$ cat src/rtl/regfile_wb_arbiter.sv
// Write-back arbiter for three result sources feeding one register-file write port.
// It also keeps a busy scoreboard that stalls issue on outstanding long-latency destinations.
module regfile_wb_arbiter #(
  parameter int unsigned XLEN    = 32,
  parameter bit          LONG_RR = 1'b1
) (
  input  logic            clk,
  input  logic            rst_n,

  input  logic            req0_valid,
  input  logic [4:0]      req0_rd,
  input  logic [XLEN-1:0] req0_data,
  output logic            req0_ready,

  input  logic            req1_valid,
  input  logic [4:0]      req1_rd,
  input  logic [XLEN-1:0] req1_data,
  output logic            req1_ready,

  input  logic            req2_valid,
  input  logic [4:0]      req2_rd,
  input  logic [XLEN-1:0] req2_data,
  output logic            req2_ready,

  input  logic            issue_valid,
  input  logic            issue_long,
  input  logic [4:0]      issue_rd,
  input  logic [4:0]      issue_rs1,
  input  logic [4:0]      issue_rs2,
  output logic            stall,

  output logic [31:0]     busy,
  output logic            wr_ena,
  output logic [4:0]      wr_reg,
  output logic [XLEN-1:0] wr_data,
  output logic            idle
);

  logic [31:0]     busy_q, busy_d;
  logic            last2_q;  // 1: req2 was the most recent long-path grant
  logic            hs0, hs1, hs2, hs_any;
  logic            pick1;
  logic [4:0]      sel_rd;
  logic [XLEN-1:0] sel_data;
  logic            issue_accept;

  // req0 always wins; a req1/req2 tie goes round-robin or to req1.
  always_comb begin
    req0_ready = rst_n;
    req1_ready = 1'b0;
    req2_ready = 1'b0;
    pick1      = !LONG_RR || last2_q;
    if (rst_n && !req0_valid) begin
      if (req1_valid && req2_valid) begin
        req1_ready = pick1;
        req2_ready = !pick1;
      end else begin
        req1_ready = req1_valid;
        req2_ready = req2_valid;
      end
    end
  end

  assign hs0    = req0_valid & req0_ready;
  assign hs1    = req1_valid & req1_ready;
  assign hs2    = req2_valid & req2_ready;
  assign hs_any = hs0 | hs1 | hs2;

  always_comb begin
    sel_rd   = '0;
    sel_data = '0;
    if (hs0) begin
      sel_rd   = req0_rd;
      sel_data = req0_data;
    end else if (hs1) begin
      sel_rd   = req1_rd;
      sel_data = req1_data;
    end else if (hs2) begin
      sel_rd   = req2_rd;
      sel_data = req2_data;
    end
  end

  assign stall = rst_n & issue_valid &
                 (busy_q[issue_rs1] | busy_q[issue_rs2] | busy_q[issue_rd]);
  assign issue_accept = issue_valid & ~stall;

  // Clear before set so a same-cycle set on the same index wins.
  always_comb begin
    busy_d = busy_q;
    if (hs1) busy_d[req1_rd] = 1'b0;
    if (hs2) busy_d[req2_rd] = 1'b0;
    if (issue_accept && issue_long && (issue_rd != 5'd0)) busy_d[issue_rd] = 1'b1;
    busy_d[0] = 1'b0;
  end

  always_ff @(posedge clk) begin
    if (!rst_n) begin
      busy_q  <= '0;
      last2_q <= 1'b1;
      wr_ena  <= 1'b0;
      wr_reg  <= '0;
      wr_data <= '0;
    end else begin
      busy_q <= busy_d;
      wr_ena <= hs_any && (sel_rd != 5'd0);
      if (hs_any) begin
        wr_reg  <= sel_rd;
        wr_data <= sel_data;
      end
      if (hs1 || hs2) last2_q <= hs2;
    end
  end

  assign busy = busy_q;
  assign idle = (busy_q == 32'd0) && !wr_ena;

endmodule

$ cat config.mk
export PLATFORM = asap7
export DESIGN_NAME = regfile_wb_arbiter
export DESIGN_NICKNAME = d
export VERILOG_FILES = /design/src/rtl/regfile_wb_arbiter.sv
export SDC_FILE = /design/constraint.sdc
export NUM_CORES = 1
export LEC_CHECK = 0
export BUFFER_PORTS_ARGS = -buffer_cell BUFx4_ASAP7_75t_R
export CAP_MARGIN = 20
export CORE_ASPECT_RATIO = 0.75
export CORE_MARGIN = 1
export CORE_UTILIZATION = 56
export CORNER = BC
export CTS_BUF_LIST = BUFx4_ASAP7_75t_R BUFx8_ASAP7_75t_R BUFx16f_ASAP7_75t_R
export DETAILED_ROUTE_END_ITERATION = 6
export GPL_ROUTABILITY_DRIVEN = 0
export HOLD_SLACK_MARGIN = 10.0
export PLACE_DENSITY = 0.95
export SLEW_MARGIN = 20
export SYNTH_ARGS = -nofsm -noshare
export SYNTH_HDL_FRONTEND = slang
export SYNTH_SLANG_ARGS = --single-unit
$ cat constraint.sdc
# times in ps, capacitances in fF
create_clock -name clk -period 680 [get_ports clk]
set_input_delay 102 -clock clk [delete_from_list [all_inputs] [get_ports clk]]
set_output_delay 102 -clock clk [all_outputs]
set_load 1 [all_outputs]
==> impl_metrics.tcl, run 1 <==
set metrics [dict create \
    total_power_density_per_cell_area_nw_per_um2 4280 \
    clk_pwr_share_pct 30.6 \
    synth_flop_cell "DFFHQNx1" \
    comb_power_share_pct 28.4 \
    tightest_slew_ps 246 \
    seq_area_frac_synth_pct 26.7 \
    syn_area_um2 76.5 \
    critical_path.cell_chain "BUFx4 -> INVx1 -> OA211x2 -> OA211x2 -> OR4x1 -> OR3x1 -> OR4x1 -> BUFx3 -> AND3x1 -> BUFx4" \
    critical_path.max_fanout 32 \
    cp.buffers_inverters 4 \
    core_area_um2 134 \
    final.period_utilization_pct 69.0 \
    io_pins 208 \
    syn_nets 793 \
    grtUsageTotal_pct 14.2 \
    number_of_flip_flops_in_the_largest_register 32 \
    cts.repair.resized 0 \
    slew_headroom_pct 23.0 \
    maximum_number_of_pins_on_one_net_before_global_route_repair 62 \
    post-route-min-period_ps 469 \
    gr-total-overflow 0 \
    power.net_switching_w 0.000117 \
    worst_skew_pair.late_latency_ps 48 \
    setup.worst_path.end_class "output pin" \
    syn-mean-instance-area_um2 0.116 \
    starting_density_pct 56.9 \
    arrival_ps 367 \
    clock_tree.root_cell "BUFx4" \
    ys_ff_latch 70 \
    postLayoutCoreUtil_pct 71.7 \
    worst_path_max_delay_cell "BUFx3" \
    yosys.cell_count.top_type "INVx1" \
    clkSinkCount 70 \
    synthArstFlopShare_pct 0 \
    floorplan.die_area_um2 188 \
    post_cts.repair.setup_buffers 0 \
    timing.setup.critical_path_class "input pin to output pin" \
    maxCapViolCount 0 \
    report.power.total_w 0.000412 \
    cts_max_path_buffers 2 \
    ys_top_cells_by_area "DFFHQNx1, AO222x2, NAND2x1" \
    crit_required_ps 578 \
    syn_inst 660 \
    via_count_of_the_first_global_routing_pass 7036 \
    flow.area_growth_from_synthesis_pct 26.0 \
    slew_violations 0 \
    p_int_w 0.000295 \
    route.vias.total 7472 \
    fin_worst_skew_ps 3.10 \
    report.final.hold_viol_count 0 \
    clkTransAtPathRegs_ps 17 \
    max_clock_freq_mhz 2130 \
    cts_tree "built" \
    width_of_the_die_um 15.5 \
    hpwl_mm 1.76 \
    power_leakage_nw 64.3 \
    drt-vias-per-instance 8.26 \
    global_route_wire_length_before_repair_mm 3.47 \
    worstHoldPathType "flop to flop" \
    yosys_warns 1 \
    synth_area_leader_cell "DFFHQNx1" \
    post_route_cells_drive_above_1_share_pct 42.8 \
    io_buffer_count 206 \
    std_cell_rows 37 \
    cpLargestDelayFamily "simple AND/OR/NAND/NOR gates" \
    drtIter0Drc 318 \
    post_synth_num_cell_types 26 \
    grt_setup_unrepaired "false" \
    tritoncts.num_buffers 9 \
    yosys-top-cells-count "INVx1, DFFHQNx1, NAND2x1" \
    wl_per_cell_um 2.48 \
    vdd_ir_drop_max_mv 1.67 \
    setup_total_negative_slack_ps 0 \
    power.switching_fraction_pct 28.5 \
    first_pass_iters 4 \
    nNetsFinal 959 \
    finish.cell_count_without_fillers 905 \
    drc 0 \
    num_antenna_cells 0 \
    seqPwrFrac_pct 41.0 \
    critical_path.startpoint_type "input pin" \
    setup_viol_count_final 0 \
    synth_top_area_share_pct 26.7 \
    postCtsHoldBufs 0 \
    cts.htree.levels 3 \
    floorplan.die.height_um 12.1 \
    placed_cells_incl_taps 889 \
    wl_mm 2.25 \
    timing.critical_path.slowest_cell_delay_ps 40 \
    number_of_routed_nets_with_antenna_violations 0 \
    outcome "finished, final reports clean" \
]
## cell families after synthesis
family / after synthesis / share of synthesized area (%)
AOI/OAI and AO/OA: 201 / 32.6
buffers and inverters: 154 / 13.1
DFF: 70 / 26.7
other: 1 / 0.0572
and+or+nand+nor: 234 / 27.6
## routing by layer
layer | share of wire, % | up-vias | track usage, % | wire (um)
M7 | 0 | - | 0 | 0
M2 | 29 | 3648 | 30.3 | 646
M5 | 8.2 | 4 | 6.70 | 183
M4 | 19 | 203 | 7.26 | 430
M3 | 44 | 890 | 25.8 | 983
M1 | - | 2727 | - | -
M6 | 0.045 | 0 | 0 | 1
## path summary, 6_finish.rpt
check | startpoint | end | slack [ps] | cells past startpoint
max | issue_rd[1] | stall | 211 | 10
min | busy[2]$_SDFF_PN0_ | busy[2]$_SDFF_PN0_ | 48 | 2
max reg2reg | last2_q$_SDFFE_PN1P_ | wr_data[27]$_SDFFE_PN0P_ | 339 | 6
min reg2reg | busy[2]$_SDFF_PN0_ | busy[2]$_SDFF_PN0_ | 48 | 2
## cell usage in the layout (no fill, tap or decap), types with 2 or more instances in the layout
cell	instances
OR4x1	8
AO222x2	39
AND4x1	13
NOR2x1	56
BUFx4	215
INVx2	4
OA211x2	39
BUFx16f	2
AO21x1	14
AO221x1	8
BUFx3	2
OR3x1	37
OA21x2	43
AND5x1	4
DFFHQNx1	70
OAI21x1	31
OR5x1	5
INVx3	2
NAND2x1	68
AND3x1	35
AND2x2	7
AO32x1	27
INVx1	98
## power by group through the flow
stage / sequential, W / clock, W / combinational [W]
floorplan: 0.000174 / 0 / 0.0000785
global placement: 0.000174 / 0 / 0.000114
detailed placement: 0.000174 / 0 / 0.000116
CTS: 0.000169 / 0.000126 / 0.000116
global route: 0.000169 / 0.000131 / 0.000121
finish: 0.000169 / 0.000126 / 0.000117
## worst reg2reg max path: stages (launching register included)
cell and delay [ps]:
DFFHQNx1 44, NAND2x1 14, AND4x1 102, OR3x1 82, BUFx3 51, NOR2x1 26, OA21x2 20
## per-stage QoR
stage	instance area (um^2)	setup slack, ps	hold WS (ps)
after detailed placement	94.3	213	46.5
after floorplan	76.5	295	44.0
after global routing	96.3	203	48.8
after CTS	96.3	214	46.8
after global placement	94.3	218	45.9
final	96.3	211	47.6
## layout make-up
type / instances / area, um^2
clock buffer: 12 / 1.74
clock inverter: 4 / 0.262
fill: 630 / 38.0
inverter: 101 / 4.51
multi-input combinational: 435 / 46.0
sequential: 70 / 20.4
tap: 74 / 2.16
tie: 1 / 0.0437
timing repair buffer: 208 / 21.2
Note: power is estimated with default switching activity, not from simulation.
==> run 2, diff against run 1 <==
--- a/config.mk
+++ b/config.mk
@@ -5,17 +5,18 @@
 export SDC_FILE = /design/constraint.sdc
 export NUM_CORES = 1
 export LEC_CHECK = 0
+export ABC_AREA = 1
 export BUFFER_PORTS_ARGS = -buffer_cell BUFx4_ASAP7_75t_R
 export CAP_MARGIN = 20
 export CORE_ASPECT_RATIO = 0.75
 export CORE_MARGIN = 1
-export CORE_UTILIZATION = 56
+export CORE_UTILIZATION = 54
 export CORNER = BC
 export CTS_BUF_LIST = BUFx4_ASAP7_75t_R BUFx8_ASAP7_75t_R BUFx16f_ASAP7_75t_R
 export DETAILED_ROUTE_END_ITERATION = 6
 export GPL_ROUTABILITY_DRIVEN = 0
 export HOLD_SLACK_MARGIN = 10.0
-export PLACE_DENSITY = 0.95
+export PLACE_DENSITY = 0.92
 export SLEW_MARGIN = 20
 export SYNTH_ARGS = -nofsm -noshare
 export SYNTH_HDL_FRONTEND = slang
==> constraint.sdc (replaced) <==
# times in ps, capacitances in fF
create_clock -name clk -period 440 [get_ports clk]
set_input_delay 66 -clock clk [delete_from_list [all_inputs] [get_ports clk]]
set_output_delay 66 -clock clk [all_outputs]
set_load 1 [all_outputs]
==> run 2 against run 1 <==
Against the previous run: core utilization down 2.9 points; flip-flop and latch count unchanged; area after synthesis grew 16%; cell count up 8.6%; critical path depth is 2 higher; critical path type unchanged; largest power group unchanged.
==> impl_metrics.tcl, run 2 <==
set metrics [dict create \
    flow.area_growth_from_synthesis_pct 23.3 \
    critical_path.cell_chain "BUFx4 -> INVx8 -> NOR2x2 -> NAND2x1 -> AOI21x1 -> NOR2x1 -> NAND2x1 -> NOR2x1 -> NAND3x1 -> OAI21x1 -> INVx1 -> BUFx4" \
    total_power_density_per_cell_area_nw_per_um2 5950 \
    syn-mean-instance-area_um2 0.122 \
    maximum_number_of_pins_on_one_net_before_global_route_repair 77 \
    width_of_the_die_um 16.8 \
    cts.htree.levels 3 \
    drt-vias-per-instance 7.89 \
    max_clock_freq_mhz 2980 \
    final.period_utilization_pct 76.3 \
    post_cts.repair.setup_buffers 0 \
    finish.cell_count_without_fillers 983 \
    gr-total-overflow 0 \
    yosys.area_share.adder_pct 0 \
    std_cell_rows 40 \
    synth_flop_cell "DFFHQNx1" \
    number_of_routed_nets_with_antenna_violations 0 \
    regToRegSetupSlack_ps 188 \
    synth_area_leader_cell "DFFHQNx1" \
    num_antenna_cells 0 \
    synth_simple_gate_area_share_pct 32.8 \
    tightest_slew_ps 131 \
    critical_path.startpoint_type "input pin" \
    outcome "finished, final reports clean" \
    worstHoldPathType "input pin to flop" \
    drc 0 \
    wl_per_cell_um 2.44 \
    placed_cells_incl_taps 967 \
    setup_viol_count_final 0 \
    crit_required_ps 374 \
    timing.setup.critical_path_class "input pin to output pin" \
    yosys.cell_count.top_type "INVx1" \
    postLayoutCoreUtil_pct 68.8 \
    report.final.hold_viol_count 0 \
    cts_tree "built" \
    synth_compound_gate_area_share_pct 32.5 \
    synthArstFlopShare_pct 0 \
    first_pass_iters 6 \
    clkSinkCount 70 \
    syn_nets 861 \
    worst_setup_path_startpoint "issue_rd[0]" \
    nNetsFinal 1031 \
    clock_tree.root_cell "BUFx4" \
    yosys_warns 1 \
    worst_skew_pair.late_latency_ps 48 \
    hpwl_mm 1.90 \
    global_route_wire_length_before_repair_mm 3.69 \
    io_pins 208 \
    wl_mm 2.40 \
    slew_headroom_pct 59.1 \
    cts.repair.resized 0 \
    fill_cells 802 \
    worst-r2r-cell-count 11 \
    floorplan.die_area_um2 220 \
    route.vias.total 7752 \
    cpLargestDelayFamily "buffers and inverters" \
    crit_end "stall" \
    post_route_cells_drive_above_1_share_pct 40.5 \
    setup_total_negative_slack_ps 0 \
    cp.buffers_inverters 4 \
    number_of_flip_flops_in_the_largest_register 32 \
    critical_path.reg2reg.startpoint "busy[22]$_SDFF_PN0_" \
    grtUsageTotal_pct 12.9 \
    setup.worst_path.end_class "output pin" \
    postCtsHoldBufs 0 \
    reg2reg_to "busy[23]$_SDFF_PN0_" \
    worst_path_max_delay_cell "BUFx4" \
    post-route-min-period_ps 336 \
    yosys-top-cells-count "INVx1, DFFHQNx1, AND3x1, NOR2x1, AND2x2" \
    synth_xor_xnor_area_share_pct 0 \
    cts_max_path_buffers 2 \
    path_depth 12 \
    syn_inst 728 \
    grt_setup_unrepaired "false" \
    post_synth_num_cell_types 33 \
    syn_area_um2 88.9 \
    fin_worst_skew_ps 4.00 \
    critical_path.max_fanout 25 \
    final_common_cell "BUFx4" \
    seq_area_frac_synth_pct 23.0 \
    clkTransAtPathRegs_ps 18 \
    timing.critical_path.slowest_cell_delay_ps 29 \
    starting_density_pct 55.8 \
    multi_input_comb_area_um2 58.0 \
    power_leakage_nw 69.8 \
    seq_area_um2 20.4 \
    core_area_um2 159 \
    arrival_ps 270 \
    vdd_ir_drop_max_mv 2.71 \
    synth_top_area_share_pct 23.0 \
    slew_violations 0 \
    ys_top_cells_by_area "DFFHQNx1, NAND3x2, AO221x1" \
    ys_ff_latch 70 \
    drtIter0Drc 352 \
    via_count_of_the_first_global_routing_pass 7203 \
    most-common-layout-cells "BUFx4, INVx1, DFFHQNx1, NOR2x1, AND3x1" \
    maxCapViolCount 0 \
    floorplan.die.height_um 13.1 \
    synth_comb_area_leader "simple AND/OR/NAND/NOR gates" \
    io_buffer_count 206 \
    tritoncts.num_buffers 9 \
]
==> run 2: worst min path at each step <==
stage / startpoint / cells past startpoint / to / slack (ps)
6_report: req1_data[12] / 3 / wr_data[12]$_SDFFE_PN0P_ / 50
5_1_grt: req1_data[6] / 3 / wr_data[6]$_SDFFE_PN0P_ / 49
4_1_cts: req1_data[23] / 3 / wr_data[23]$_SDFFE_PN0P_ / 50
3_5_place_dp: busy[1]$_SDFF_PN0_ / 2 / busy[1]$_SDFF_PN0_ / 52
3_3_place_gp: busy[1]$_SDFF_PN0_ / 2 / busy[1]$_SDFF_PN0_ / 52
2_1_floorplan: busy[1]$_SDFF_PN0_ / 2 / busy[1]$_SDFF_PN0_ / 49
==> run 2: final cells by class <==
| type | count | area share, % |
|---|---|---|
| Clock buffer | 12 | 1.58 |
| Timing Repair Buffer | 213 | 19.8 |
| Inverter | 111 | 4.63 |
| Sequential cell | 70 | 18.6 |
| Tie cell | 1 | 0.0399 |
| Multi-Input combinational cell | 492 | 52.9 |
| Clock inverter | 4 | 0.239 |
| Tap cell | 80 | 2.13 |
==> run 2: kinds of logic (layout without fill, tap and decap cells) <==
kind of cell    after synthesis  after routing
buf+inv                     165            340
simple gates                260            260
flops                        70             70
other cells                   1              1
compound gates              232            232
==> run 2: power breakdown <==
| part | internal (W) | switching, W | leakage, nW |
|---|---|---|---|
| clock network | 0.000103 | 0.0000917 | 1.65 |
| registers | 0.000253 | 0.00000470 | 11.4 |
| logic | 0.000100 | 0.0000995 | 56.7 |
| total | 0.000456 | 0.000196 | 69.8 |
==> run 2: tightest hold or removal path, stage by stage <==
cell and delay (ps):
BUFx4 15, AO22x1 13, OA21x2 16
==> run 2: per-layer routing <==
layer  vias up  share of wire (%)  wire [um]  track usage [%]
M3         785                 44       1040             22.7
M6           0                  0          0                0
M2        3907                 31        749             29.3
M4         206                 17        397             5.30
M1        2852                  -          -                -
M7           -                  0          0                0
M5           2                8.6        205             6.64
==> run 2: stage by stage <==
stage / cell area, um^2 / hold WS, ps / total power [W] / worst slack [ps]
floorplan: 88.9 / 49.5 / 0.000399 / 136
global placement: 108 / 52.1 / 0.000463 / 115
detailed placement: 108 / 51.7 / 0.000465 / 112
CTS: 110 / 49.6 / 0.000653 / 114
global route: 110 / 49.1 / 0.000667 / 101
finish: 110 / 50.5 / 0.000652 / 104
==> run 3, diff against run 2 <==
--- a/config.mk
+++ b/config.mk
@@ -10,13 +10,13 @@
 export CAP_MARGIN = 20
 export CORE_ASPECT_RATIO = 0.75
 export CORE_MARGIN = 1
-export CORE_UTILIZATION = 54
+export CORE_UTILIZATION = 49
 export CORNER = BC
 export CTS_BUF_LIST = BUFx4_ASAP7_75t_R BUFx8_ASAP7_75t_R BUFx16f_ASAP7_75t_R
 export DETAILED_ROUTE_END_ITERATION = 6
 export GPL_ROUTABILITY_DRIVEN = 0
 export HOLD_SLACK_MARGIN = 10.0
-export PLACE_DENSITY = 0.92
+export PLACE_DENSITY = 0.89
 export SLEW_MARGIN = 20
 export SYNTH_ARGS = -nofsm -noshare
 export SYNTH_HDL_FRONTEND = slang
==> constraint.sdc (replaced) <==
# times in ps, capacitances in fF
create_clock -name clk -period 300 [get_ports clk]
set_input_delay 45 -clock clk [delete_from_list [all_inputs] [get_ports clk]]
set_output_delay 45 -clock clk [all_outputs]
set_load 1 [all_outputs]
==> run 3 against run 2 <==
Against the previous run: critical path depth fell by 2; power rose by 54%; sequential power rose by 47%; first-iteration DRC count fell by 26%; die area rose by 8.8%; critical endpoint unchanged; via count fell by 1.1%; register-to-register slack got worse by 130 ps; non-clock buffer count rose by 9.
==> impl_metrics.tcl, run 3 (synthesized netlist as in run 2, its figures left out) <==
set metrics [dict create \
    wl_per_cell_um 2.43 \
    wl_mm 2.42 \
    hpwl_mm 1.92 \
    setup_viol_count_final 0 \
    timing.critical_path.slowest_cell_delay_ps 59 \
    postCtsHoldBufs 1 \
    std_cell_rows 42 \
    width_of_the_die_um 17.6 \
    regToRegSetupSlack_ps 62 \
    global_route_wire_length_before_repair_mm 3.67 \
    most-common-layout-cells "BUFx4, INVx1, DFFHQNx1, NOR2x1, AND3x1" \
    wl_m3_mm 1.02 \
    slew_headroom_pct 58.6 \
    flow.area_growth_from_synthesis_pct 24.7 \
    cp.buffers_inverters 2 \
    cts.htree.levels 3 \
    io_pins 208 \
    m4WireLength_um 380 \
    wirelength_m2_um 796 \
    drtIter0Drc 261 \
    first_pass_iters 4 \
    drt-vias-per-instance 7.70 \
    clock_tree.root_cell "BUFx4" \
    setup_slack_ps 17.7 \
    tritoncts.num_buffers 9 \
    report.final.hold_viol_count 0 \
    number_of_routed_nets_with_antenna_violations 0 \
    num_antenna_cells 0 \
    timing.setup.critical_path_class "flop to output pin" \
    crit_top_cell "NOR2x1" \
    setup.worst_path.end_class "output pin" \
    slew_violations 0 \
    grt_setup_unrepaired "false" \
    post_route_cells_drive_above_1_share_pct 41.1 \
    critical_path.startpoint_type "flop" \
    outcome "finished, final reports clean" \
    grtUsageTotal_pct 12.0 \
    via_count_of_the_first_global_routing_pass 7314 \
    clkSinkCount 70 \
    final_common_cell "BUFx4" \
    worstHoldPathType "input pin to flop" \
    critical_path.cell_chain "NOR2x1 -> OAI21x1 -> AOI21x1 -> NOR2x1 -> NAND2x1 -> NOR2x1 -> NAND3x1 -> OAI21x1 -> INVx1 -> BUFx4" \
    final.period_utilization_pct 94.1 \
    max_clock_freq_mhz 3540 \
    vdd_ir_drop_max_mv 5.00 \
    clkTransAtPathRegs_ps 19 \
    power_leakage_nw 71.0 \
    floorplan.die.height_um 13.7 \
    number_of_flip_flops_in_the_largest_register 32 \
    arrival_ps 237 \
    critical_path.max_fanout 6 \
    maximum_number_of_pins_on_one_net_before_global_route_repair 73 \
    total_power_density_per_cell_area_nw_per_um2 9050 \
    floorplan.die_area_um2 240 \
    detailedPlace.worstSlack_ps 29.3 \
    nNetsFinal 1040 \
    cts_tree "built" \
    route.vias.total 7667 \
    cpLargestDelayFamily "flip-flops" \
    fin_worst_skew_ps 3.80 \
    core_area_um2 176 \
    drc 0 \
    crit_required_ps 255 \
    post_cts.repair.setup_buffers 0 \
    worst_path_max_delay_cell "DFFHQNx1" \
    maxCapViolCount 0 \
    starting_density_pct 50.6 \
    post-route-min-period_ps 282 \
    tightest_slew_ps 133 \
    gr-total-overflow 0 \
    worst_skew_pair.late_latency_ps 48 \
    cts_max_path_buffers 2 \
    cts.repair.resized 0 \
    io_buffer_count 206 \
    setup_total_negative_slack_ps 0 \
]
[run 3: cell types whose count changed in the layout (fill, tap and decap cells not counted)]
cell / change
BUFx3: +7
INVx2: -2
BUFx16f: +1
BUFx2: +1
BUFx6f: +1
INVx3: -1
INVx5: +1
INVx6: +1
[run 3: final cells by class]
type	count	area, um^2
clock buffer	13	2.06
multi-input combinational	492	58.0
tap	84	2.45
inverter	111	5.07
tie	1	0.0437
timing repair buffer	222	22.6
sequential	70	20.4
fill	865	64.9
clock inverter	3	0.292
[run 3: layer usage]
| layer | GRT usage [%] | up-vias | share of wire (%) |
|---|---|---|---|
| M1 | - | 2870 | - |
| M2 | 27.0 | 3870 | 33 |
| M3 | 21.4 | 732 | 42 |
| M4 | 5.62 | 195 | 16 |
| M5 | 5.26 | 0 | 9.0 |
| M6 | 0 | 0 | 0 |
| M7 | 0 | - | 0 |
[run 3: report_power, final]
group          leakage, nW  internal [W]  switching (W)  total, W
registers             11.4      0.000371     0.00000701  0.000378
logic                 57.5      0.000150       0.000146  0.000296
clock network         2.04      0.000183       0.000146  0.000329
[run 3: final timing paths]
path,from,to,depth (start not counted)
max,busy[16]$_SDFF_PN0_,stall,10
min,rst_n,last2_q$_SDFFE_PN1P_,3
max reg2reg,busy[16]$_SDFF_PN0_,busy[30]$_SDFF_PN0_,11
min reg2reg,busy[1]$_SDFF_PN0_,busy[1]$_SDFF_PN0_,2
[run 3: through the flow]
step | hold slack, ps | power [W] | instances | area, um^2 | util, %
floorplan | 49.5 | 0.000585 | 728 | 88.9 | -
global placement | 51.9 | 0.000684 | 979 | 108 | 61.7
detailed placement | 51.6 | 0.000685 | 979 | 108 | 61.7
CTS | 20.3 | 0.00100 | 996 | 111 | 63.1
global route | 18.9 | 0.00103 | 996 | 111 | 63.1
finish | 21.3 | 0.00100 | 996 | 111 | 63.1
[run 3: worst min-delay path: cells and delay by family]
| family | cells | cell delay (ps) |
|---|---|---|
| buf+inv | 2 | 29 |
| simple gates | 1 | 6 |
